This design was run with a modified .lib file in place of the original IHP SG13G2 PDK's. Gate delays, capacitances and power were changed (see the excerpt below), so these are not the results of the original IHP SG13G2. The PDK's .lef, .gds and wire RC files are unchanged.

<file path="src/rtl/bus_terminate_pkg.sv">
// bus_terminate_pkg: decode encodings, termination codes and FSM states shared by bus_terminate
package bus_terminate_pkg;
  localparam int FUNCTION_SELECTED_MAXPOS = 3;
  localparam int FUNCTION_NORMAL  = 0;
  localparam int FUNCTION_INT_ACK = 1;
  localparam int FUNCTION_FPU     = 2;
  localparam int DEVICE_SELECTED_MAXPOS = 12;
  localparam int DEVICE_NULL       = 0;
  localparam int DEVICE_ROM        = 1;
  localparam int DEVICE_SLOT0      = 2;
  localparam int DEVICE_SLOT1      = 3;
  localparam int DEVICE_SLOT2      = 4;
  localparam int DEVICE_SLOT3      = 5;
  localparam int DEVICE_IDE1       = 6;
  localparam int DEVICE_IDE3       = 7;
  localparam int DEVICE_ETH        = 8;
  localparam int DEVICE_QUART      = 9;
  localparam int DEVICE_REGISTER8  = 10;
  localparam int DEVICE_REGISTER32 = 11;
  localparam int PORT_WIDTH_WIDTH = 2;
  localparam logic [1:0] PORT_WIDTH_BYTE = 2'd0;
  localparam logic [1:0] PORT_WIDTH_WORD = 2'd1;
  localparam logic [1:0] PORT_WIDTH_LONG = 2'd2;
  localparam logic [1:0] PORT_WIDTH_NULL = 2'd3;
  localparam logic [1:0] DSACK_NONE = 2'b00;
  localparam logic [1:0] DSACK_BYTE = 2'b01;
  localparam logic [1:0] DSACK_WORD = 2'b10;
  localparam logic [1:0] DSACK_LONG = 2'b11;
  typedef enum logic [2:0] {
    TERM_STATE_IDLE,
    TERM_STATE_WAIT,
    TERM_STATE_TERM,
    TERM_STATE_ERROR,
    TERM_STATE_FPU_PASS
  } term_state_e;
  function automatic logic [1:0] width_dsack(input logic [PORT_WIDTH_WIDTH-1:0] w);
    return w == PORT_WIDTH_BYTE ? DSACK_BYTE :
           w == PORT_WIDTH_WORD ? DSACK_WORD :
           w == PORT_WIDTH_LONG ? DSACK_LONG : DSACK_NONE;
  endfunction
endpackage

</file>
<file path="src/rtl/bus_terminate_bus_timeout.sv">
// bus_timeout: 8-bit saturating cycle counter flagging an unanswered bus cycle
module bus_timeout #(
  parameter int TIMEOUT_CYCLES = 64
) (
  input  logic clock,
  input  logic reset,
  input  logic clear,
  input  logic enable,
  output logic expired
);
  logic [7:0] count;
  always_ff @(posedge clock or posedge reset)
    if (reset) count <= '0;
    else if (clear) count <= '0;
    else if (enable && count != 8'hff) count <= count + 8'd1;
  // count lags the edge being evaluated by one, so the TIMEOUT_CYCLES-th edge sees TIMEOUT_CYCLES-1
  assign expired = count >= 8'(TIMEOUT_CYCLES - 1);
endmodule

</file>
<file path="src/rtl/bus_terminate.sv">
// bus_terminate: 68030 cycle termination (dsack/avec/berr) with per-device wait states and bus watchdog
module bus_terminate
  import bus_terminate_pkg::*;
#(
  parameter int ROM_WAITS      = 2,
  parameter int SLOT_WAITS     = 1,
  parameter int QUART_WAITS    = 4,
  parameter int REGISTER_WAITS = 0,
  parameter int AVEC_WAITS     = 1,
  parameter int TIMEOUT_CYCLES = 64
) (
  input  logic                              clock,
  input  logic                              reset,
  input  logic                              as,
  input  logic [FUNCTION_SELECTED_MAXPOS-1:0] function_selected,
  input  logic [DEVICE_SELECTED_MAXPOS-1:0]   device_selected,
  input  logic [PORT_WIDTH_WIDTH-1:0]         port_width,
  input  logic                              ext_ready,
  output logic [1:0]                        dsack,
  output logic                              avec,
  output logic                              berr
);
  // {ready_required, wait_states}
  function automatic logic [8:0] device_timing(input logic [DEVICE_SELECTED_MAXPOS-1:0] dev);
    logic slot;
    slot = |{dev[DEVICE_SLOT0], dev[DEVICE_SLOT1], dev[DEVICE_SLOT2], dev[DEVICE_SLOT3],
             dev[DEVICE_IDE1], dev[DEVICE_IDE3], dev[DEVICE_ETH]};
    return slot ? {1'b1, 8'(SLOT_WAITS)} :
           dev[DEVICE_ROM] ? {1'b0, 8'(ROM_WAITS)} :
           dev[DEVICE_QUART] ? {1'b0, 8'(QUART_WAITS)} :
           (dev[DEVICE_REGISTER8] || dev[DEVICE_REGISTER32]) ? {1'b0, 8'(REGISTER_WAITS)} : 9'd0;
  endfunction
  term_state_e state;
  logic [7:0] wait_count;
  logic [1:0] term_dsack;
  logic       need_ready, is_iack, expired;
  logic [8:0] timing;
  logic       iack, fpu, bad;
  assign timing = device_timing(device_selected);
  assign iack = function_selected[FUNCTION_INT_ACK];
  assign fpu = function_selected[FUNCTION_FPU];
  assign bad = !function_selected[FUNCTION_NORMAL] || device_selected[DEVICE_NULL] ||
               device_selected == '0 || port_width == PORT_WIDTH_NULL;
  bus_timeout #(.TIMEOUT_CYCLES(TIMEOUT_CYCLES)) u_timeout (
    .clock   (clock),
    .reset   (reset),
    .clear   (state == TERM_STATE_IDLE),
    .enable  (state == TERM_STATE_WAIT || state == TERM_STATE_FPU_PASS),
    .expired (expired)
  );
  always_ff @(posedge clock or posedge reset)
    if (reset) begin
      state <= TERM_STATE_IDLE;
      wait_count <= '0;
      term_dsack <= DSACK_NONE;
      need_ready <= 1'b0;
      is_iack <= 1'b0;
      dsack <= DSACK_NONE;
      avec <= 1'b0;
      berr <= 1'b0;
    end else if (state != TERM_STATE_IDLE && !as) begin
      state <= TERM_STATE_IDLE;
      dsack <= DSACK_NONE;
      avec <= 1'b0;
      berr <= 1'b0;
    end else begin
      case (state)
        TERM_STATE_IDLE: if (as) begin
          is_iack <= iack;
          need_ready <= !iack && timing[8];
          term_dsack <= width_dsack(port_width);
          wait_count <= iack ? 8'(AVEC_WAITS) : timing[7:0];
          state <= iack ? TERM_STATE_WAIT : fpu ? TERM_STATE_FPU_PASS :
                   bad ? TERM_STATE_ERROR : TERM_STATE_WAIT;
        end
        // ready qualification is checked before expiry so termination wins a tie
        TERM_STATE_WAIT:
          if (wait_count == 8'd0 && (ext_ready || !need_ready)) begin
            state <= TERM_STATE_TERM;
            dsack <= is_iack ? DSACK_NONE : term_dsack;
            avec <= is_iack;
          end else if (expired) begin
            state <= TERM_STATE_ERROR;
            berr <= 1'b1;
          end else if (wait_count != 8'd0) wait_count <= wait_count - 8'd1;
        TERM_STATE_FPU_PASS: if (expired) begin
          state <= TERM_STATE_ERROR;
          berr <= 1'b1;
        end
        TERM_STATE_ERROR: berr <= 1'b1;
        default: ;
      endcase
    end
endmodule

</file>
<file path="config.mk">
export PLATFORM = ihp-sg13g2
export DESIGN_NAME = bus_terminate
export DESIGN_NICKNAME = d
export VERILOG_FILES = /design/src/rtl/bus_terminate_pkg.sv /design/src/rtl/bus_terminate_bus_timeout.sv /design/src/rtl/bus_terminate.sv
export SDC_FILE = /design/constraint.sdc
export NUM_CORES = 1
export LEC_CHECK = 0
export BUFFER_PORTS_ARGS = -buffer_cell sg13g2_buf_2
export CAP_MARGIN = 15
export CORE_UTILIZATION = 50
export CTS_BUF_LIST = sg13g2_buf_16
export CTS_CLUSTER_SIZE = 6
export DETAILED_ROUTE_END_ITERATION = 6
export GPL_TIMING_DRIVEN = 1
export LIB_FILES = /design/modified/sg13g2_stdcell_typ_1p20V_25C.lib
export PLACE_DENSITY_LB_ADDON = 0.05
export SKIP_LAST_GASP = 1
export SYNTH_ARGS = -nofsm -noshare
export SYNTH_HDL_FRONTEND = slang
export SYNTH_HIERARCHICAL = 1
export SYNTH_SLANG_ARGS = --single-unit
</file>
<file path="constraint.sdc">
create_clock -name clock -period 3.31 [get_ports clock]
set_input_delay 0.662 -clock clock [delete_from_list [all_inputs] [get_ports clock]]
set_output_delay 0.662 -clock clock [all_outputs]
set_load 0.02 [all_outputs]
</file>
<file path="ihp-sg13g2_excerpts/config.mk">
# Some lines of ihp-sg13g2/config.mk
# A value set with ?= is a default, which the design's own settings replace.
export DONT_USE_CELLS += \
sg13g2_lgcp_1 \
sg13g2_sighold \
sg13g2_slgcp_1 \
sg13g2_dfrbp_2
export IO_PLACER_V ?= Metal2
export IO_PLACER_H ?= Metal3
export MIN_ROUTING_LAYER    ?= Metal2
export MAX_ROUTING_LAYER    ?= Metal5
</file>
<file path="ihp-sg13g2_excerpts/tech.lef">
# Some lines of ihp-sg13g2/lef/sg13g2_tech.lef
LAYER Metal2
  TYPE ROUTING ;
  DIRECTION VERTICAL ;
  PITCH 0.48 ;
  WIDTH 0.20 ;
END Metal2
LAYER Metal3
  TYPE ROUTING ;
  DIRECTION HORIZONTAL ;
  PITCH 0.42 ;
  WIDTH 0.20 ;
END Metal3
LAYER Metal4
  TYPE ROUTING ;
  DIRECTION VERTICAL ;
  PITCH 0.48 ;
  WIDTH 0.20 ;
END Metal4
LAYER Metal5
  TYPE ROUTING ;
  DIRECTION HORIZONTAL ;
  PITCH 0.42 ;
  WIDTH 0.20 ;
END Metal5
# Some lines of ihp-sg13g2/lef/sg13g2_stdcell.lef
SITE CoreSite
  CLASS CORE ;
  SIZE 0.48 BY 3.78 ;
END CoreSite
</file>
<file path="ihp-sg13g2_excerpts/setRC.tcl">
# Some lines of ihp-sg13g2/setRC.tcl
# kohm/um and pF/um, for estimates until the routed wires are extracted.
set_layer_rc -layer Metal2 -resistance 2.53519E-03 -capacitance 1.69121E-04
set_layer_rc -layer Metal3 -resistance 1.54329E-03 -capacitance 1.82832E-04
set_layer_rc -layer Metal4 -resistance 6.31424E-04 -capacitance 1.66454E-04
set_layer_rc -layer Metal5 -resistance 6.84051E-04 -capacitance 8.57431E-05
set_wire_rc -signal -resistance 2.07259E-03 -capacitance 1.73072E-04
set_wire_rc -clock -resistance 2.48603E-03 -capacitance 1.44812E-04
</file>
<file path="ihp-sg13g2_excerpts/modified/cells.lib">
/* modified .lib: these are not the original PDK's values */
/* Excerpt of the modified library that the flow read. It holds, for a selection of cell families,
   the type with the most instances after synthesis of run 1. Some cells of the worst setup path
   after synthesis of run 1 are included. Some of that path's arcs have their delay table, with only
   the index points near the path's slews and loads. Of an arc's conditions, only those that set its
   delay on the path are kept. The other tables are samples, cut to their first index points.
   Everything else is left out. */
/* /design/modified/sg13g2_stdcell_typ_1p20V_25C.lib (modified) */
library (sg13g2_stdcell_typ_1p20V_25C) {
  delay_model : table_lookup;
  capacitive_load_unit (1,pf);
  leakage_power_unit : "1pW";
  time_unit : "1ns";
  voltage_unit : "1V";
  nom_voltage : 1.2;
  power_lut_template (POWER_7x7ds1) {
    variable_1 : input_transition_time;
    variable_2 : total_output_net_capacitance;
  }
  lu_table_template (TIMING_DELAY_7x7ds1) {
    variable_1 : input_net_transition;
    variable_2 : total_output_net_capacitance;
  }
  power_lut_template (passive_POWER_7x1ds1) {
    variable_1 : input_transition_time;
  }
  cell (sg13g2_a21oi_1) {
    area : 9.072;
    cell_leakage_power : 132.793;
    pin (Y) {
      direction : "output";
      function : "!((A1*A2)+B1)";
      internal_power () {
        related_pin : "B1";
        rise_power (POWER_7x7ds1) {
          index_1 ("0.0186, 0.0966, 0.174");
          index_2 ("0.001, 0.0234, 0.039");
          values ( \
            "0.0034615, 0.00415215, 0.00408844", \
            "0.00336975, 0.00376802, 0.00384215", \
            "0.00360745, 0.00364986, 0.0037417" \
          );
        }
      }
    }
    pin (A1) {
      direction : "input";
      capacitance : 0.00358656;
    }
    pin (A2) {
      direction : "input";
      capacitance : 0.00362889;
    }
    pin (B1) {
      direction : "input";
      capacitance : 0.00342517;
    }
  }
  cell (sg13g2_a22oi_1) {
    area : 10.8486;
    pin (Y) {
      direction : "output";
      function : "!((A1*A2)+(B1*B2))";
      timing () {
        related_pin : "B1";
        timing_sense : negative_unate;
        timing_type : combinational;
        when : "(A1 * !A2)";
        cell_fall (TIMING_DELAY_7x7ds1) {
          index_1 ("0.0186, 0.0966, 0.174");
          index_2 ("0.001, 0.0234");
          values ( \
            "0.0408611, 0.137824", \
            "0.0676769, 0.176566", \
            "0.0839796, 0.20941" \
          );
        }
      }
    }
    pin (A1) {
      direction : "input";
      capacitance : 0.0036933;
    }
    pin (A2) {
      direction : "input";
      capacitance : 0.00368387;
    }
    pin (B1) {
      direction : "input";
      capacitance : 0.00361507;
    }
    pin (B2) {
      direction : "input";
      capacitance : 0.00358831;
    }
  }
  cell (sg13g2_and2_1) {
    area : 9.072;
    pin (X) {
      direction : "output";
      function : "(A*B)";
      timing () {
        related_pin : "A";
        timing_sense : positive_unate;
        timing_type : combinational;
        cell_rise (TIMING_DELAY_7x7ds1) {
          index_1 ("0.0186, 0.0966, 0.174");
          index_2 ("0.001, 0.0234, 0.039");
          values ( \
            "0.053701, 0.109416, 0.144816", \
            "0.0797746, 0.136278, 0.171616", \
            "0.0968849, 0.154058, 0.189579" \
          );
        }
      }
    }
    pin (A) {
      direction : "input";
      capacitance : 0.00292394;
    }
    pin (B) {
      direction : "input";
      capacitance : 0.00291654;
    }
  }
  cell (sg13g2_and3_1) {
    area : 12.7008;
    cell_leakage_power : 274.258;
    pin (X) {
      direction : "output";
      function : "(A*B*C)";
    }
    pin (A) {
      direction : "input";
      capacitance : 0.00291608;
    }
    pin (B) {
      direction : "input";
      capacitance : 0.00289157;
    }
    pin (C) {
      direction : "input";
      capacitance : 0.00290085;
    }
  }
  cell (sg13g2_buf_2) {
    area : 9.072;
    pin (X) {
      direction : "output";
      function : "A";
      timing () {
        related_pin : "A";
        timing_sense : positive_unate;
        timing_type : combinational;
        cell_fall (TIMING_DELAY_7x7ds1) {
          index_1 ("0.0186, 0.0966");
          index_2 ("0.001, 0.0468");
          values ( \
            "0.079362, 0.159338", \
            "0.126527, 0.208194" \
          );
        }
      }
    }
    pin (A) {
      direction : "input";
      capacitance : 0.00330027;
    }
  }
  cell (sg13g2_buf_4) {
    area : 14.5152;
    cell_leakage_power : 421.692;
    pin (X) {
      direction : "output";
      function : "A";
    }
    pin (A) {
      direction : "input";
      capacitance : 0.00466471;
    }
  }
  cell (sg13g2_dfrbpq_1) {
    area : 48.9888;
    cell_leakage_power : 689.197;
    pin (Q) {
      direction : "output";
      function : "IQ";
      timing () {
        related_pin : "CLK";
        timing_sense : non_unate;
        timing_type : rising_edge;
        cell_rise (TIMING_DELAY_7x7ds1) {
          index_1 ("0.0186, 0.0966, 0.174");
          index_2 ("0.001, 0.0234");
          values ( \
            "0.148496, 0.210478", \
            "0.184189, 0.246717", \
            "0.208574, 0.270987" \
          );
        }
      }
    }
    pin (CLK) {
      direction : "input";
      capacitance : 0.0025758;
      internal_power () {
        rise_power (passive_POWER_7x1ds1) {
          index_1 ("0.0186, 0.0966, 0.174");
          values ( \
            "0.0125934, 0.012153, 0.0121831" \
          );
        }
      }
    }
    pin (D) {
      direction : "input";
      capacitance : 0.00132025;
    }
    pin (RESET_B) {
      direction : "input";
      capacitance : 0.00473059;
    }
    ff (IQ,IQN) {
      clear : "RESET_B'";
      clocked_on : "CLK";
      next_state : "D";
    }
  }
  cell (sg13g2_inv_1) {
    area : 5.4432;
    cell_leakage_power : 116.556;
    pin (Y) {
      direction : "output";
      function : "!(A)";
      timing () {
        related_pin : "A";
        timing_sense : negative_unate;
        timing_type : combinational;
        cell_rise (TIMING_DELAY_7x7ds1) {
          index_1 ("0.0186, 0.0966, 0.174");
          index_2 ("0.001, 0.0234, 0.039");
          values ( \
            "0.0154235, 0.0636727, 0.0961028", \
            "0.0298751, 0.0955342, 0.129256", \
            "0.0370945, 0.120773, 0.158428" \
          );
        }
      }
    }
    pin (A) {
      direction : "input";
      capacitance : 0.00389973;
    }
  }
  cell (sg13g2_mux2_1) {
    area : 18.144;
    cell_leakage_power : 339.948;
    pin (X) {
      direction : "output";
      function : "(!S*A0)+(S*A1)";
      timing () {
        related_pin : "A0";
        timing_sense : positive_unate;
        timing_type : combinational;
        cell_rise (TIMING_DELAY_7x7ds1) {
          index_1 ("0.0186, 0.0966");
          index_2 ("0.001, 0.0234, 0.039");
          values ( \
            "0.0847611, 0.160528, 0.208152", \
            "0.122863, 0.198986, 0.246714" \
          );
        }
      }
    }
    pin (A0) {
      direction : "input";
      capacitance : 0.00266933;
    }
    pin (A1) {
      direction : "input";
      capacitance : 0.00276923;
    }
    pin (S) {
      direction : "input";
      capacitance : 0.0048483;
    }
  }
  cell (sg13g2_nand2_1) {
    area : 7.2576;
    cell_leakage_power : 86.9328;
    pin (Y) {
      direction : "output";
      function : "!(A*B)";
      timing () {
        related_pin : "A";
        timing_sense : negative_unate;
        timing_type : combinational;
        cell_rise (TIMING_DELAY_7x7ds1) {
          index_1 ("0.0186, 0.0966");
          index_2 ("0.001, 0.0234");
          values ( \
            "0.016357, 0.0625394", \
            "0.031468, 0.0932494" \
          );
        }
      }
    }
    pin (A) {
      direction : "input";
      capacitance : 0.00303023;
    }
    pin (B) {
      direction : "input";
      capacitance : 0.00312703;
    }
  }
  cell (sg13g2_nor2_1) {
    area : 7.2576;
    cell_leakage_power : 82.0943;
    pin (Y) {
      direction : "output";
      function : "!(A+B)";
    }
    pin (A) {
      direction : "input";
      capacitance : 0.00380085;
    }
    pin (B) {
      direction : "input";
      capacitance : 0.00364882;
    }
  }
  cell (sg13g2_nor2b_1) {
    area : 9.072;
    pin (Y) {
      direction : "output";
      function : "!(A+!B_N)";
      timing () {
        related_pin : "B_N";
        timing_sense : positive_unate;
        timing_type : combinational;
        cell_rise (TIMING_DELAY_7x7ds1) {
          index_1 ("0.0186, 0.0966");
          index_2 ("0.001, 0.0234");
          values ( \
            "0.0618259, 0.174751", \
            "0.0906689, 0.203807" \
          );
        }
      }
    }
    pin (A) {
      direction : "input";
      capacitance : 0.00365435;
    }
    pin (B_N) {
      direction : "input";
      capacitance : 0.00283241;
    }
  }
  cell (sg13g2_o21ai_1) {
    area : 9.072;
    cell_leakage_power : 141.837;
    pin (Y) {
      direction : "output";
      function : "!((A1+A2)*B1)";
      timing () {
        related_pin : "A2";
        timing_sense : negative_unate;
        timing_type : combinational;
        cell_rise (TIMING_DELAY_7x7ds1) {
          index_1 ("0.0186, 0.0966");
          index_2 ("0.001, 0.0234");
          values ( \
            "0.039769, 0.147128", \
            "0.0597702, 0.171355" \
          );
        }
      }
      internal_power () {
        related_pin : "B1";
        rise_power (POWER_7x7ds1) {
          index_1 ("0.0186, 0.0966, 0.174");
          index_2 ("0.001, 0.0234, 0.039");
          values ( \
            "0.00201958, 0.00263202, 0.00262293", \
            "0.00183669, 0.00235055, 0.00239703", \
            "0.00201351, 0.00217805, 0.00234066" \
          );
        }
      }
    }
    pin (A1) {
      direction : "input";
      capacitance : 0.00306811;
    }
    pin (A2) {
      direction : "input";
      capacitance : 0.00303995;
    }
    pin (B1) {
      direction : "input";
      capacitance : 0.00292076;
    }
  }
  cell (sg13g2_or3_1) {
    area : 12.7008;
    cell_leakage_power : 104.854;
    pin (X) {
      direction : "output";
      function : "(A+B+C)";
      timing () {
        related_pin : "A";
        timing_sense : positive_unate;
        timing_type : combinational;
        cell_rise (TIMING_DELAY_7x7ds1) {
          index_1 ("0.0186, 0.0966");
          index_2 ("0.001, 0.0234, 0.039");
          values ( \
            "0.0593919, 0.121621, 0.161834", \
            "0.0970066, 0.159599, 0.199775" \
          );
        }
      }
    }
    pin (A) {
      direction : "input";
      capacitance : 0.00300931;
    }
    pin (B) {
      direction : "input";
      capacitance : 0.00293205;
    }
    pin (C) {
      direction : "input";
      capacitance : 0.00278757;
    }
  }
  cell (sg13g2_xnor2_1) {
    area : 14.5152;
    cell_leakage_power : 216.191;
    pin (Y) {
      direction : "output";
      function : "!(A^B)";
      timing () {
        related_pin : "A";
        timing_sense : non_unate;
        timing_type : combinational;
        cell_rise (TIMING_DELAY_7x7ds1) {
          index_1 ("0.0186, 0.0966, 0.174");
          index_2 ("0.001, 0.0234");
          values ( \
            "0.0364454, 0.124898", \
            "0.0548983, 0.146451", \
            "0.0663616, 0.165066" \
          );
        }
      }
    }
    pin (A) {
      direction : "input";
      capacitance : 0.00562179;
    }
    pin (B) {
      direction : "input";
      capacitance : 0.00508831;
    }
  }
}
</file>
(results with the modified .lib)
The excerpt's cells in the synthesized netlist of run 1
Cells by type: dfrbpq_1 (number 27, area of all instances 1322.7 µm²); o21ai_1 (number 21, area of all instances 190.5 µm²); a21oi_1 (number 17, area of all instances 154.2 µm²); nor2_1 (number 16, area of all instances 116.1 µm²); nand2_1 (number 11, area of all instances 79.8 µm²); inv_1 (number 10, area of all instances 54.4 µm²); nor2b_1 (number 8, area of all instances 72.6 µm²); and3_1 (number 5, area of all instances 63.5 µm²); and2_1 (number 4, area of all instances 36.3 µm²); mux2_1 (number 3, area of all instances 54.4 µm²); a22oi_1 (number 3, area of all instances 32.5 µm²); xnor2_1 (number 2, area of all instances 29.0 µm²); buf_4 (number 1, area of all instances 14.5 µm²); or3_1 (number 1, area of all instances 12.7 µm²); buf_2 (number 1, area of all instances 9.1 µm²); types not in the excerpt (14) (number 41, area of all instances 455.4 µm²); all cells (number 171, area of all instances 2697.9 µm²).

Cell delays on the worst setup path before layout of run 1
Ideal clock, no wire load.

Kind: input port to flip-flop. Arrival at the input port: 0.6620 ns.

Arcs: nor2b_1 (timing arc B_N -> Y, transitions rise -> rise, slew at the input 0.0000 ns, load 0.0132 pF, arc delay 0.1162 ns, arrival at the output 0.7782 ns); and2_1 (timing arc A -> X, transitions rise -> rise, slew at the input 0.1146 ns, load 0.0071 pF, arc delay 0.0991 ns, arrival at the output 0.8773 ns); a22oi_1 (timing arc B1 -> Y, transitions rise -> fall, slew at the input 0.0363 ns, load 0.0032 pF, arc delay 0.0569 ns, arrival at the output 0.9342 ns); buf_2 (timing arc A -> X, transitions fall -> fall, slew at the input 0.0688 ns, load 0.0303 pF, arc delay 0.1615 ns, arrival at the output 1.0957 ns); a21o_1 (timing arc B1 -> X, transitions fall -> fall, slew at the input 0.0767 ns, load 0.0029 pF, arc delay 0.1245 ns, arrival at the output 1.2202 ns); o21ai_1 (timing arc A2 -> Y, transitions fall -> rise, slew at the input 0.0290 ns, load 0.0013 pF, arc delay 0.0440 ns, arrival at the output 1.2642 ns).

Arrival time: 1.2642 ns. Required time: 3.1948 ns. Slack: 1.9306 ns.

(results with the modified .lib)
==> parameters.txt, run 1 <==
Parameter                              Value

GRT
  Tot GR Track Use    0.0604
  Number of antenna violations at the first check in global routing    0
  Wire length of the first global-routing pass    between 8000 and 9000 um
  Number of global-route vias before repair    around 1,300
  Total congestion overflow    0
  Pin count of the biggest net entering global routing    9

Finish
  Final instance count without filler cells    a little over 200
  Register area    ~1300 sq um
  Share of layout cells above drive strength 1    0.158
  Antenna Cells    0
  Area of the multi-input gates    approximately 1300 sq um
  Net count of the finished layout    ~230
  Number of fill cells in the layout    approximately 270
  Area Overhead vs Synth    16.9%

Clock network
  Clock tree buffer depth    2
  TritonCTS Buffers    5
  Number of setup buffers added after CTS    0
  Clk slew on worst S/H paths    30 ps
  Clock sink count    27
  Cts repair resizes    0
  Clk Tree Root Cell    sg13g2_buf_16
  H-tree Lvls    2
  Later-pin clock latency in the skew report    between 150 and 200 ps
  CTS tree    built
  Number of hold-repair buffers added at the cts stage    0

Worst setup path
  FF-to-FF path depth    8
  Max FO, Critical Path    8
  Startpoint of the worst register-to-register path    u_timeout/count[2]
  Startpoint-to-endpoint class of the critical path    input pin to flip-flop
  Kind of start point of the critical path    input pin
  Critical-path cell with the highest stage delay    sg13g2_buf_1
  Worst setup endpoint    wait_count[0]
  Critical-path cell list    buf_2, nor2b_1, and2_1, a22oi_1, buf_1, a21o_1, o21ai_1
  Start point of the critical path    as
  Crit path capture type    flip-flop
  Gate family responsible for the most delay along the worst path    buffers and inverters
  Number of cells on the critical path    7
  Biggest cell delay along the critical path    220 ps
  Bufs and invs on worst path    2
  Reg-to-reg slack, setup    approximately 1900 ps
  Critical path arrival    1590 ps
  Req. time, crit path    ~3400 ps
  Reg2Reg Capture Point    wait_count[0]

Timing
  Setup clock skew after layout    0.892 ps
  Fin. Hold Viols    0
  Final worst-path cycle share    0.457
  Normalized max-slew margin    0.865
  Worst setup slack after layout    ~1800 ps
  Number of slew-limit violations in the final report    0
  Slew at the pin closest to its max-slew limit    between 300 and 400 ps
  Timing-limited maximum frequency    660 MHz
  Min cycle time layout    ~1500 ps
  Final Setup Violations    0
  Pins over their fanout limit    0
  RSZ-0062 raised after global routing    no
  Setup TNS after final layout    0 ps

Floorplan
  IO Count    25
  Die Y-Extent    approximately 110 um
  Tapcell Cnt    0
  Die outline width    roughly 110 um
  Die Outline Area    ~12,000 sq um
  Initial Util    0.515
  Placeable core region    5240 sq um
  Rows    19

Synthesis
  Summed instance area of the synthesized netlist    ~2700 sq um
  Library cell with the largest summed area after synthesis    sg13g2_dfrbpq_1
  Net count after synthesis    around 190
  Yosys warnings    4
  Portion of synthesized cell area occupied by the leading cell type    0.490
  Post-synthesis register bit count    27
  Synth top area cells    sg13g2_dfrbpq_1 49%, sg13g2_o21ai_1 7.1%, sg13g2_a21oi_1 5.7%
  Count of distinct cell types in the synthesized netlist    29
  Average size of a mapped cell    approximately 16 sq um
  Sequential-to-total area share from yosys stat    0.490
  Synthesized netlist cell count    between 150 and 200

Placed design
  HPWL reported at the end of detailed placement    3930 um
  Worst setup slack before clock tree synthesis    approximately 1600 ps
  IO buf count    24
  Global placement routability congestion    ~0.48
  Cells after DPL    197

Power and ir drop
  Leakage power    between 150 and 200 nW
  Power per cell area    between 300 and 400 nW/um^2
  IR Drop Worst-Case VDD    about 4.7 mV

Run
  Number of maximum-capacitance violations    0

Routing
  Total via count in the routed design    1,313
  Detail Route Antenna Nets    0
  Routed wire length per instance    between 20 and 30 um
  Number of violations reported at the end of detailed-routing iteration 0    114
  Total length of routed wires    between 5000 and 6000 um
  Drt first pass iters    4
  # DRC    0
  Via count normalized by instance count    roughly 6.5

Run status
  Status    finished, final reports clean

Min path
  Class of the most critical hold timing path    flip-flop to flip-flop
[synth_stat cells, drive strengths merged]
cell,count
nor2,17
nand3b,4
mux2,3
a22oi,3
a221oi,2
a21o,1
or3,1
nor3,9
xnor2,2
a21oi,17
buf,3
nor2b,8
nand3,5
and3,5
inv,10
and2,4
nand4,4
nand2,11
nand2b,5
dfrbpq,27
or2,1
nor4,4
and4,4
o21ai,21
[flip-flops by register name (all words and copies together), names as in the netlist]
register         flops
avec                 1
berr                 1
dsack                2
is_iack              1
need_ready           1
state                3
term_dsack           2
u_timeout/count      8
wait_count           8
[metrics by stage]
step                hold WS [ps]  total power, W   util  instance area, sq um
finish                       249         0.00121  0.602                  3150
global route                 257         0.00126  0.602                  3150
CTS                          249         0.00122  0.602                  3150
detailed placement           241        0.000910  0.557                  2920
global placement             236        0.000898  0.557                  2920
floorplan                    228        0.000842      -                  2700
[routing by layer]
metal	share of wire	GRT usage	up-vias	routed length, um
Metal1	-	-	702	-
Metal2	0.56	0.160	597	2870
Metal3	0.43	0.0908	14	2190
Metal4	0.0055	0	0	28
Metal5	0	0	-	0
[layout make-up]
type	instances	area share
flip-flops and latches	27	0.419
multi-input cells	131	0.409
repair buffers	29	0.0806
clock buffers	5	0.0719
inverters	10	0.0173
clock inverters	1	0.00173
[kinds of logic after synthesis]
group / Yosys count / synth area share
AO/OA/AOI/OAI: 44 / 0.155
XOR/XNOR: 2 / 0.0108
flip-flops: 27 / 0.490
multiplexers: 3 / 0.0202
AND/OR/NAND/NOR: 82 / 0.292
buffers and inverters: 13 / 0.0316
[worst min path at each step]
stage | startpoint | end | cells after the start
after floorplan | term_dsack[1] | term_dsack[1] | 2
after global placement | term_dsack[1] | term_dsack[1] | 2
after detailed placement | term_dsack[1] | term_dsack[1] | 2
after CTS | term_dsack[1] | term_dsack[1] | 2
after global routing | term_dsack[1] | term_dsack[1] | 2
final | term_dsack[1] | term_dsack[1] | 2
[worst reg2reg max path, stage by stage (launching register included)]
cell,delay [ps]
sg13g2_dfrbpq_1,230
sg13g2_nand3_1,110
sg13g2_o21ai_1,190
sg13g2_nor2_1,90
sg13g2_and2_1,80
sg13g2_a22oi_1,130
sg13g2_buf_1,250
sg13g2_a21o_1,130
sg13g2_o21ai_1,40
[where the power goes]
part	internal, W	switching (W)
Combinational	0.000104	0.000141
Clock	0.000205	0.0000983
Sequential	0.000617	0.0000458
Total	0.000926	0.000286
[layout by cell type, fill, tap and decap left out, drive strengths merged]
cell type,netlist,final
nand2b,5,5
a22oi,3,3
or3,1,1
mux2,3,3
nand4,4,4
a21oi,17,17
and2,4,4
nor3,9,9
inv,10,11
nand3b,4,4
nor2,17,17
nand2,11,11
xnor2,2,2
nor4,4,4
dfrbpq,27,27
or2,1,1
and3,5,5
nor2b,8,8
a221oi,2,2
and4,4,4
nand3,5,5
a21o,1,1
o21ai,21,21
buf,3,34
Power figures use the tool's default switching activity.
==> inputs of run 2 (changes only) <==
Settings changed: ABC_AREA set to 1.
Clock period 3.31 ns to 1.5 ns, I/O delays scaled along.
(results with the modified .lib)
==> run 2 against run 1 <==
Compared with the run above:
- cell count increased by 28%
- combinational power rose to 4.0 times the previous value
- sequential power rose by 140%
- worst setup slack worse by 1500 ps
- core utilization down 1.4 points
- die area up 6.7%
- global-route usage is 0.48 points lower
- final area is 7.5% higher
- register-to-register slack got worse by 1600 ps
- via count rose by 7.2%
- non-clock buffer count up 1
- critical endpoint unchanged
- largest power group unchanged
==> parameters.txt, run 2 <==
Parameter                              Value

Floorplan
  IO Count    25 (unchanged)
  Initial Util    0.514 (-0.000738)
  Tapcell Cnt    0 (unchanged)
  Die outline width    112 um (+3.3%)
  Placeable core region    5770 sq um (+10%)
  Die Outline Area    12,500 sq um (+6.7%)
  Die Y-Extent    112 um (+3.3%)
  Rows    20 (+1)

Timing
  Pins over their fanout limit    0 (unchanged)
  Number of slew-limit violations in the final report    0 (unchanged)
  Final worst-path cycle share    0.784
  Normalized max-slew margin    0.890 (+0.0252)
  Setup clock skew after layout    1.15 ps (+0.256 ps)
  Fin. Hold Viols    0 (unchanged)
  Timing-limited maximum frequency    ~850 MHz
  Slew at the pin closest to its max-slew limit    276 ps (-63.2 ps)
  Worst setup slack after layout    325 ps (-1470 ps)
  RSZ-0062 raised after global routing    no
  Setup TNS after final layout    0 ps (unchanged)
  Final Setup Violations    0 (unchanged)
  Min cycle time layout    1180 ps
  Final-layout worst hold slack    253 ps (+3.48 ps)

Finish
  Antenna Cells    0 (unchanged)
  Commonest non-fill, non-tap cell in the layout    sg13g2_nand2_1
  Final instance count without filler cells    260 (+28%)
  Top Registers    u_timeout/count x8, wait_count x8, state x3
  Number of fill cells in the layout    348 (+27%)
  Area of the multi-input gates    1380 sq um (+6.9%)
  Share of layout cells above drive strength 1    0.135 (-0.0230)
  Commonest cells after routing, fill and taps aside    62 x sg13g2_nand2_1, 37 x sg13g2_inv_1, 28 x sg13g2_o21ai_1, 27 x sg13g2_dfrbpq_1, 24 x sg13g2_buf_2
  Area Overhead vs Synth    14.3%
  Net count of the finished layout    282 (+25%)
  Register area    1320 sq um (unchanged)

Clock network
  Clk Tree Root Cell    sg13g2_buf_16
  Clock tree buffer depth    2 (unchanged)
  Number of hold-repair buffers added at the cts stage    0 (unchanged)
  Number of setup buffers added after CTS    0 (unchanged)
  Clk slew on worst S/H paths    30 ps (about the same)
  TritonCTS Buffers    5 (unchanged)
  Cts repair resizes    0 (unchanged)
  Later-pin clock latency in the skew report    190 ps (about the same)
  Clock sink count    27 (unchanged)
  CTS tree    built
  H-tree Lvls    2 (unchanged)

Synthesis
  Post-synthesis register bit count    27 (unchanged)
  List of most frequent post-synthesis cells    62 x sg13g2_nand2_1, 36 x sg13g2_inv_1, 28 x sg13g2_o21ai_1
  Synth top area cells    sg13g2_dfrbpq_1 45%, sg13g2_nand2_1 15%, sg13g2_o21ai_1 8.6%
  Synthesized netlist cell count    229 (+34%)
  Summed instance area of the synthesized netlist    2970 sq um (+10%)
  Sequential-to-total area share from yosys stat    0.446 (-0.0444)
  Yosys warnings    4 (unchanged)
  Dominant cell by count in the synthesized netlist    sg13g2_nand2_1
  Average size of a mapped cell    13.0 sq um (-18%)
  Net count after synthesis    250 (+30%)
  Library cell with the largest summed area after synthesis    sg13g2_dfrbpq_1
  Portion of synthesized cell area occupied by the leading cell type    0.446 (-0.0444)
  Count of distinct cell types in the synthesized netlist    22 (-24%)
  Predominant post-synthesis flop cell    sg13g2_dfrbpq_1

Worst setup path
  Startpoint-to-endpoint class of the critical path    flip-flop to flip-flop
  Kind of start point of the critical path    flip-flop
  Max FO, Critical Path    8 (unchanged)
  Req. time, crit path    1570 ps (-1810 ps)
  Critical path arrival    1250 ps (-340 ps)
  Reg-to-reg slack, setup    320 ps (-1620 ps)
  Crit path capture type    flip-flop
  Critical-path cell with the highest stage delay    sg13g2_dfrbpq_1
  Gate family responsible for the most delay along the worst path    simple AND/OR/NAND/NOR gates
  Biggest cell delay along the critical path    210 ps (about the same)
  Bufs and invs on worst path    2 (unchanged)
  Critical-path cell list    nand3_1, nor2b_2, nand3_1, nand2b_1, inv_1, nand2_1, nor3_1, o21ai_1, nand2_2, buf_1, o21ai_1

Routing
  Number of violations reported at the end of detailed-routing iteration 0    73 (-36%)
  Wl on Metal2    2480 um (-14%)
  Via count normalized by instance count    5.41 (-16%)
  Detailed-routed wire length on Metal4    55 um (+96%)
  Detail Route Antenna Nets    0 (unchanged)
  Amount of wire on Metal3 after detailed routing    2090 um (-4.5%)
  # DRC    0 (unchanged)
  Total via count in the routed design    1,407 (+7.2%)
  Drt first pass iters    4 (unchanged)
  Total length of routed wires    4620 um (-9.1%)
  Routed wire length per instance    17.8 um (-29%)

Placed design
  IO buf count    24 (unchanged)
  Worst setup slack before clock tree synthesis    340 ps (-1260 ps)
  Global placement routability congestion    0.533 (+12%)
  HPWL reported at the end of detailed placement    3770 um (-4.0%)
  Cells after DPL    254 (+29%)

Run status
  Status    finished, final reports clean

Run
  Number of maximum-capacitance violations    0 (unchanged)

GRT
  Total congestion overflow    0 (unchanged)
  Tot GR Track Use    0.0556 (-0.00475)
  Number of antenna violations at the first check in global routing    0 (unchanged)
  Number of global-route vias before repair    1,448 (+10%)
  Wire length of the first global-routing pass    7830 um (-2.5%)
  Pin count of the biggest net entering global routing    9 (unchanged)

Power and ir drop
  Power per cell area    949 nW/um^2 (+150%)
  IR Drop Worst-Case VDD    8.22 mV (+75%)
  Leakage power    161 nW (+6.8%)

Min path
  Class of the most critical hold timing path    flip-flop to flip-flop
run 2: changes by cell type in the layout (fill, tap and decap cells not counted), sizes merged, moves of 4 or more:
| cell | change |
|---|---|
| and2 | -4 |
| and4 | -4 |
| o21ai | +7 |
| nand3 | +15 |
| nand2 | +54 |
| nor3 | -7 |
| nand2b | +5 |
| inv | +26 |
| nand3b | -4 |
| nor2 | -4 |
| a21oi | -12 |
run 2: path summary, 6_finish.rpt:
check                                   startpoint       endpoint  depth (start not counted)
worst max-delay path            u_timeout/count[0]  wait_count[0]                         11
worst min-delay path                    need_ready     need_ready                          2
worst max register to register  u_timeout/count[0]  wait_count[0]                         11
worst min register to register          need_ready     need_ready                          2
max in group asynchronous                    reset  term_dsack[0]                          3
min in group asynchronous                    reset  wait_count[3]                          2
run 2: layer usage:
layer,vias to the layer above,part of all wire,track usage
Metal5,-,0,0
Metal4,0,0.012,0
Metal3,7,0.45,0.0931
Metal2,591,0.54,0.134
Metal1,809,-,-
run 2: report_power, final:
group | switching (W) | internal [W]
sequential | 0.000110 | 0.00147
clock | 0.000213 | 0.000453
combinational | 0.000622 | 0.000355
run 2: worst min-delay path, delay by kind of cell (launching register included):
family | cells | cell delay, ps
AOI/OAI and AO/OA | 1 | 20
DFF | 1 | 170
and+or+nand+nor | 1 | 30
run 2: area by class of cell:
class / instances / share of cell area
Timing Repair Buffer: 30 / 0.0770
Sequential cell: 27 / 0.390
Clock buffer: 5 / 0.0669
Clock inverter: 1 / 0.00161
Inverter: 36 / 0.0578
Multi-Input combinational cell: 161 / 0.407
run 2: metrics by stage:
| step | area, sq um | power (W) | util |
|---|---|---|---|
| final | 3390 | 0.00322 | 0.588 |
| after global routing | 3390 | 0.00342 | 0.588 |
| after CTS | 3390 | 0.00324 | 0.588 |
| after detailed placement | 3160 | 0.00256 | 0.547 |
| after global placement | 3160 | 0.00257 | 0.547 |
| after floorplan | 2970 | 0.00242 | - |
run 2: cells by family (layout without fill, tap and decap cells):
group,Yosys count,after routing,share of synthesized area
XOR/XNOR,3,3,0.0147
flip-flops,27,27,0.446
AND/OR/NAND/NOR,124,124,0.345
AO/OA/AOI/OAI,34,34,0.105
buffers and inverters,41,72,0.0893
==> inputs of run 3 (changes only) <==
Clock period 1.5 ns to 1.1 ns, I/O delays scaled along.
(results with the modified .lib)
==> run 3 against run 2 <==
Compared with the run above:
- critical path depth down 3
- sequential power up 35%
- clock skew rose by 0.54 ps
- via count increased by 6.4%
- fmax is 10% higher
- final area up 7.3%
- core utilization increased by 4.3 points
- first-iteration DRC count is 8.2% higher
- flip-flop and latch count unchanged
- critical path type unchanged
- largest cell class unchanged
- largest power group unchanged
==> parameters.txt, run 3 (synthesis gave the netlist of run 2 again) <==
Parameter                              Value

Floorplan
  Initial Util    0.514 (unchanged)
  Tapcell Cnt    0 (unchanged)
  IO Count    25 (unchanged)
  Die Y-Extent    112 um (unchanged)
  Placeable core region    5770 sq um (unchanged)
  Die outline width    112 um (unchanged)
  Rows    20 (unchanged)
  Die Outline Area    12,500 sq um (unchanged)

Timing
  Timing-limited maximum frequency    939 MHz (+10%)
  Final-layout worst hold slack    201 ps (-51.3 ps)
  Slew at the pin closest to its max-slew limit    247 ps (-29.0 ps)
  RSZ-0062 raised after global routing    yes
  Final Setup Violations    0 (unchanged)
  Number of slew-limit violations in the final report    0 (unchanged)
  Final worst-path cycle share    0.968 (+0.185)
  Pins over their fanout limit    0 (unchanged)
  Normalized max-slew margin    0.902 (+0.0116)
  Fin. Hold Viols    0 (unchanged)
  Worst setup slack after layout    34.7 ps (-290 ps)
  Setup clock skew after layout    1.69 ps (+0.539 ps)
  Min cycle time layout    1070 ps (-110 ps)

Power and ir drop
  Power per cell area    1300 nW/um^2 (+37%)
  Leakage power    155 nW (-3.5%)
  IR Drop Worst-Case VDD    9.70 mV (+18%)

GRT
  Number of global-route vias before repair    1,446 (-0.14%)
  Number of antenna violations at the first check in global routing    0 (unchanged)
  Pin count of the biggest net entering global routing    9 (unchanged)
  Total congestion overflow    0 (unchanged)
  Tot GR Track Use    0.0559 (+0.000250)
  Wire length of the first global-routing pass    8020 um (+2.5%)

Placed design
  Global placement routability congestion    0.536 (+0.66%)
  HPWL reported at the end of detailed placement    3890 um (+3.1%)
  Worst setup slack before clock tree synthesis    55.3 ps (-285 ps)
  Cells after DPL    263 (+3.5%)
  IO buf count    24 (unchanged)

Worst setup path
  Kind of start point of the critical path    flip-flop
  Crit path capture type    flip-flop
  Critical-path cell list    nor2_2, nand4_1, nor2b_2, nand2_2, o21ai_1, nand2_2, buf_8, o21ai_1
  Biggest cell delay along the critical path    190 ps (-20 ps)
  Max FO, Critical Path    8 (unchanged)
  Critical path arrival    1140 ps (-110 ps)
  Critical-path cell with the highest stage delay    sg13g2_dfrbpq_2
  Bufs and invs on worst path    1 (-1)
  Startpoint-to-endpoint class of the critical path    flip-flop to flip-flop
  Start point of the critical path    wait_count[0]
  Req. time, crit path    1170 ps (-400 ps)
  Startpoint of the worst register-to-register path    wait_count[0]
  Gate family responsible for the most delay along the worst path    simple AND/OR/NAND/NOR gates

Finish
  Antenna Cells    0 (unchanged)
  Commonest non-fill, non-tap cell in the layout    sg13g2_nand2_1
  Number of fill cells in the layout    325 (-6.6%)
  Final instance count without filler cells    285 (+9.6%)
  Net count of the finished layout    307 (+8.9%)
  Top Registers    u_timeout/count x8, wait_count x8, state x3
  Share of layout cells above drive strength 1    0.172 (+0.0373)
  Commonest cells after routing, fill and taps aside    61 x sg13g2_nand2_1, 36 x sg13g2_inv_1, 28 x sg13g2_o21ai_1, 28 x sg13g2_buf_2, 24 x sg13g2_buf_1
  Area Overhead vs Synth    22.7%

Routing
  Detail Route Antenna Nets    0 (unchanged)
  Total via count in the routed design    1,497 (+6.4%)
  # DRC    0 (unchanged)
  Routed wire length per instance    17.6 um (-0.90%)
  Number of violations reported at the end of detailed-routing iteration 0    79 (+8.2%)
  Via count normalized by instance count    5.25 (-2.9%)
  Drt first pass iters    4 (unchanged)
  Total length of routed wires    5020 um (+8.6%)

Min path
  Class of the most critical hold timing path    input pin to flip-flop
  Min-delay src    port_width[0]

Clock network
  CTS tree    built
  H-tree Lvls    2 (unchanged)
  Clock tree buffer depth    2 (unchanged)
  Clk slew on worst S/H paths    30 ps (about the same)
  Later-pin clock latency in the skew report    190 ps (about the same)
  Clk Tree Root Cell    sg13g2_buf_16
  TritonCTS Buffers    5 (unchanged)
  Clock sink count    27 (unchanged)
  Number of hold-repair buffers added at the cts stage    0 (unchanged)

Run status
  Status    finished, final reports clean

Run
  Number of maximum-capacitance violations    0 (unchanged)
run 3: changes by cell type in the layout (fill, tap and decap cells not counted), sizes merged:
cell  delta
buf     +25
run 3: routing by layer:
metal   vias up  GRT usage  wire (um)
Metal1      861          -          -
Metal2      624      0.141       2820
Metal3       12     0.0888       2100
Metal4        0          0        100
Metal5        -          0          0
run 3: repair_timing:
item / CTS / global route
setup buffers: 0 / 16
setup endpoints to repair: 0 / 12
gates resized for setup: 0 / 11
run 3: path summary, 6_finish.rpt:
check	to	slack (ps)	cells past startpoint
worst max-delay path	wait_count[2]	30	8
worst min-delay path	term_dsack[0]	200	2
worst max register to register	wait_count[2]	30	8
worst min register to register	need_ready	250	2
max in group asynchronous	dsack[0]	490	3
min in group asynchronous	wait_count[0]	340	2
run 3: area by class of cell:
cell class / count / area [sq um] / share of cell area
multi-input combinational: 161 / 1390 / 0.382
clock buffer: 5 / 227 / 0.0623
inverter: 36 / 198 / 0.0543
sequential: 27 / 1330 / 0.365
timing repair buffer: 55 / 490 / 0.135
clock inverter: 1 / 5.44 / 0.00150
run 3: report_power, final:
group	switching [W]	internal, W
clock network	0.000288	0.000618
logic	0.000978	0.000702
registers	0.000131	0.00201
total	0.00140	0.00333
run 3: per-stage QoR:
stage / area [sq um] / util / TNS [ps] / total power (W)
floorplan: 2970 / - / 0 / 0.00329
global placement: 3240 / 0.561 / 0 / 0.00359
detailed placement: 3240 / 0.561 / 0 / 0.00359
CTS: 3470 / 0.602 / 0 / 0.00450
global route: 3640 / 0.631 / -540 / 0.00501
finish: 3640 / 0.631 / 0 / 0.00473
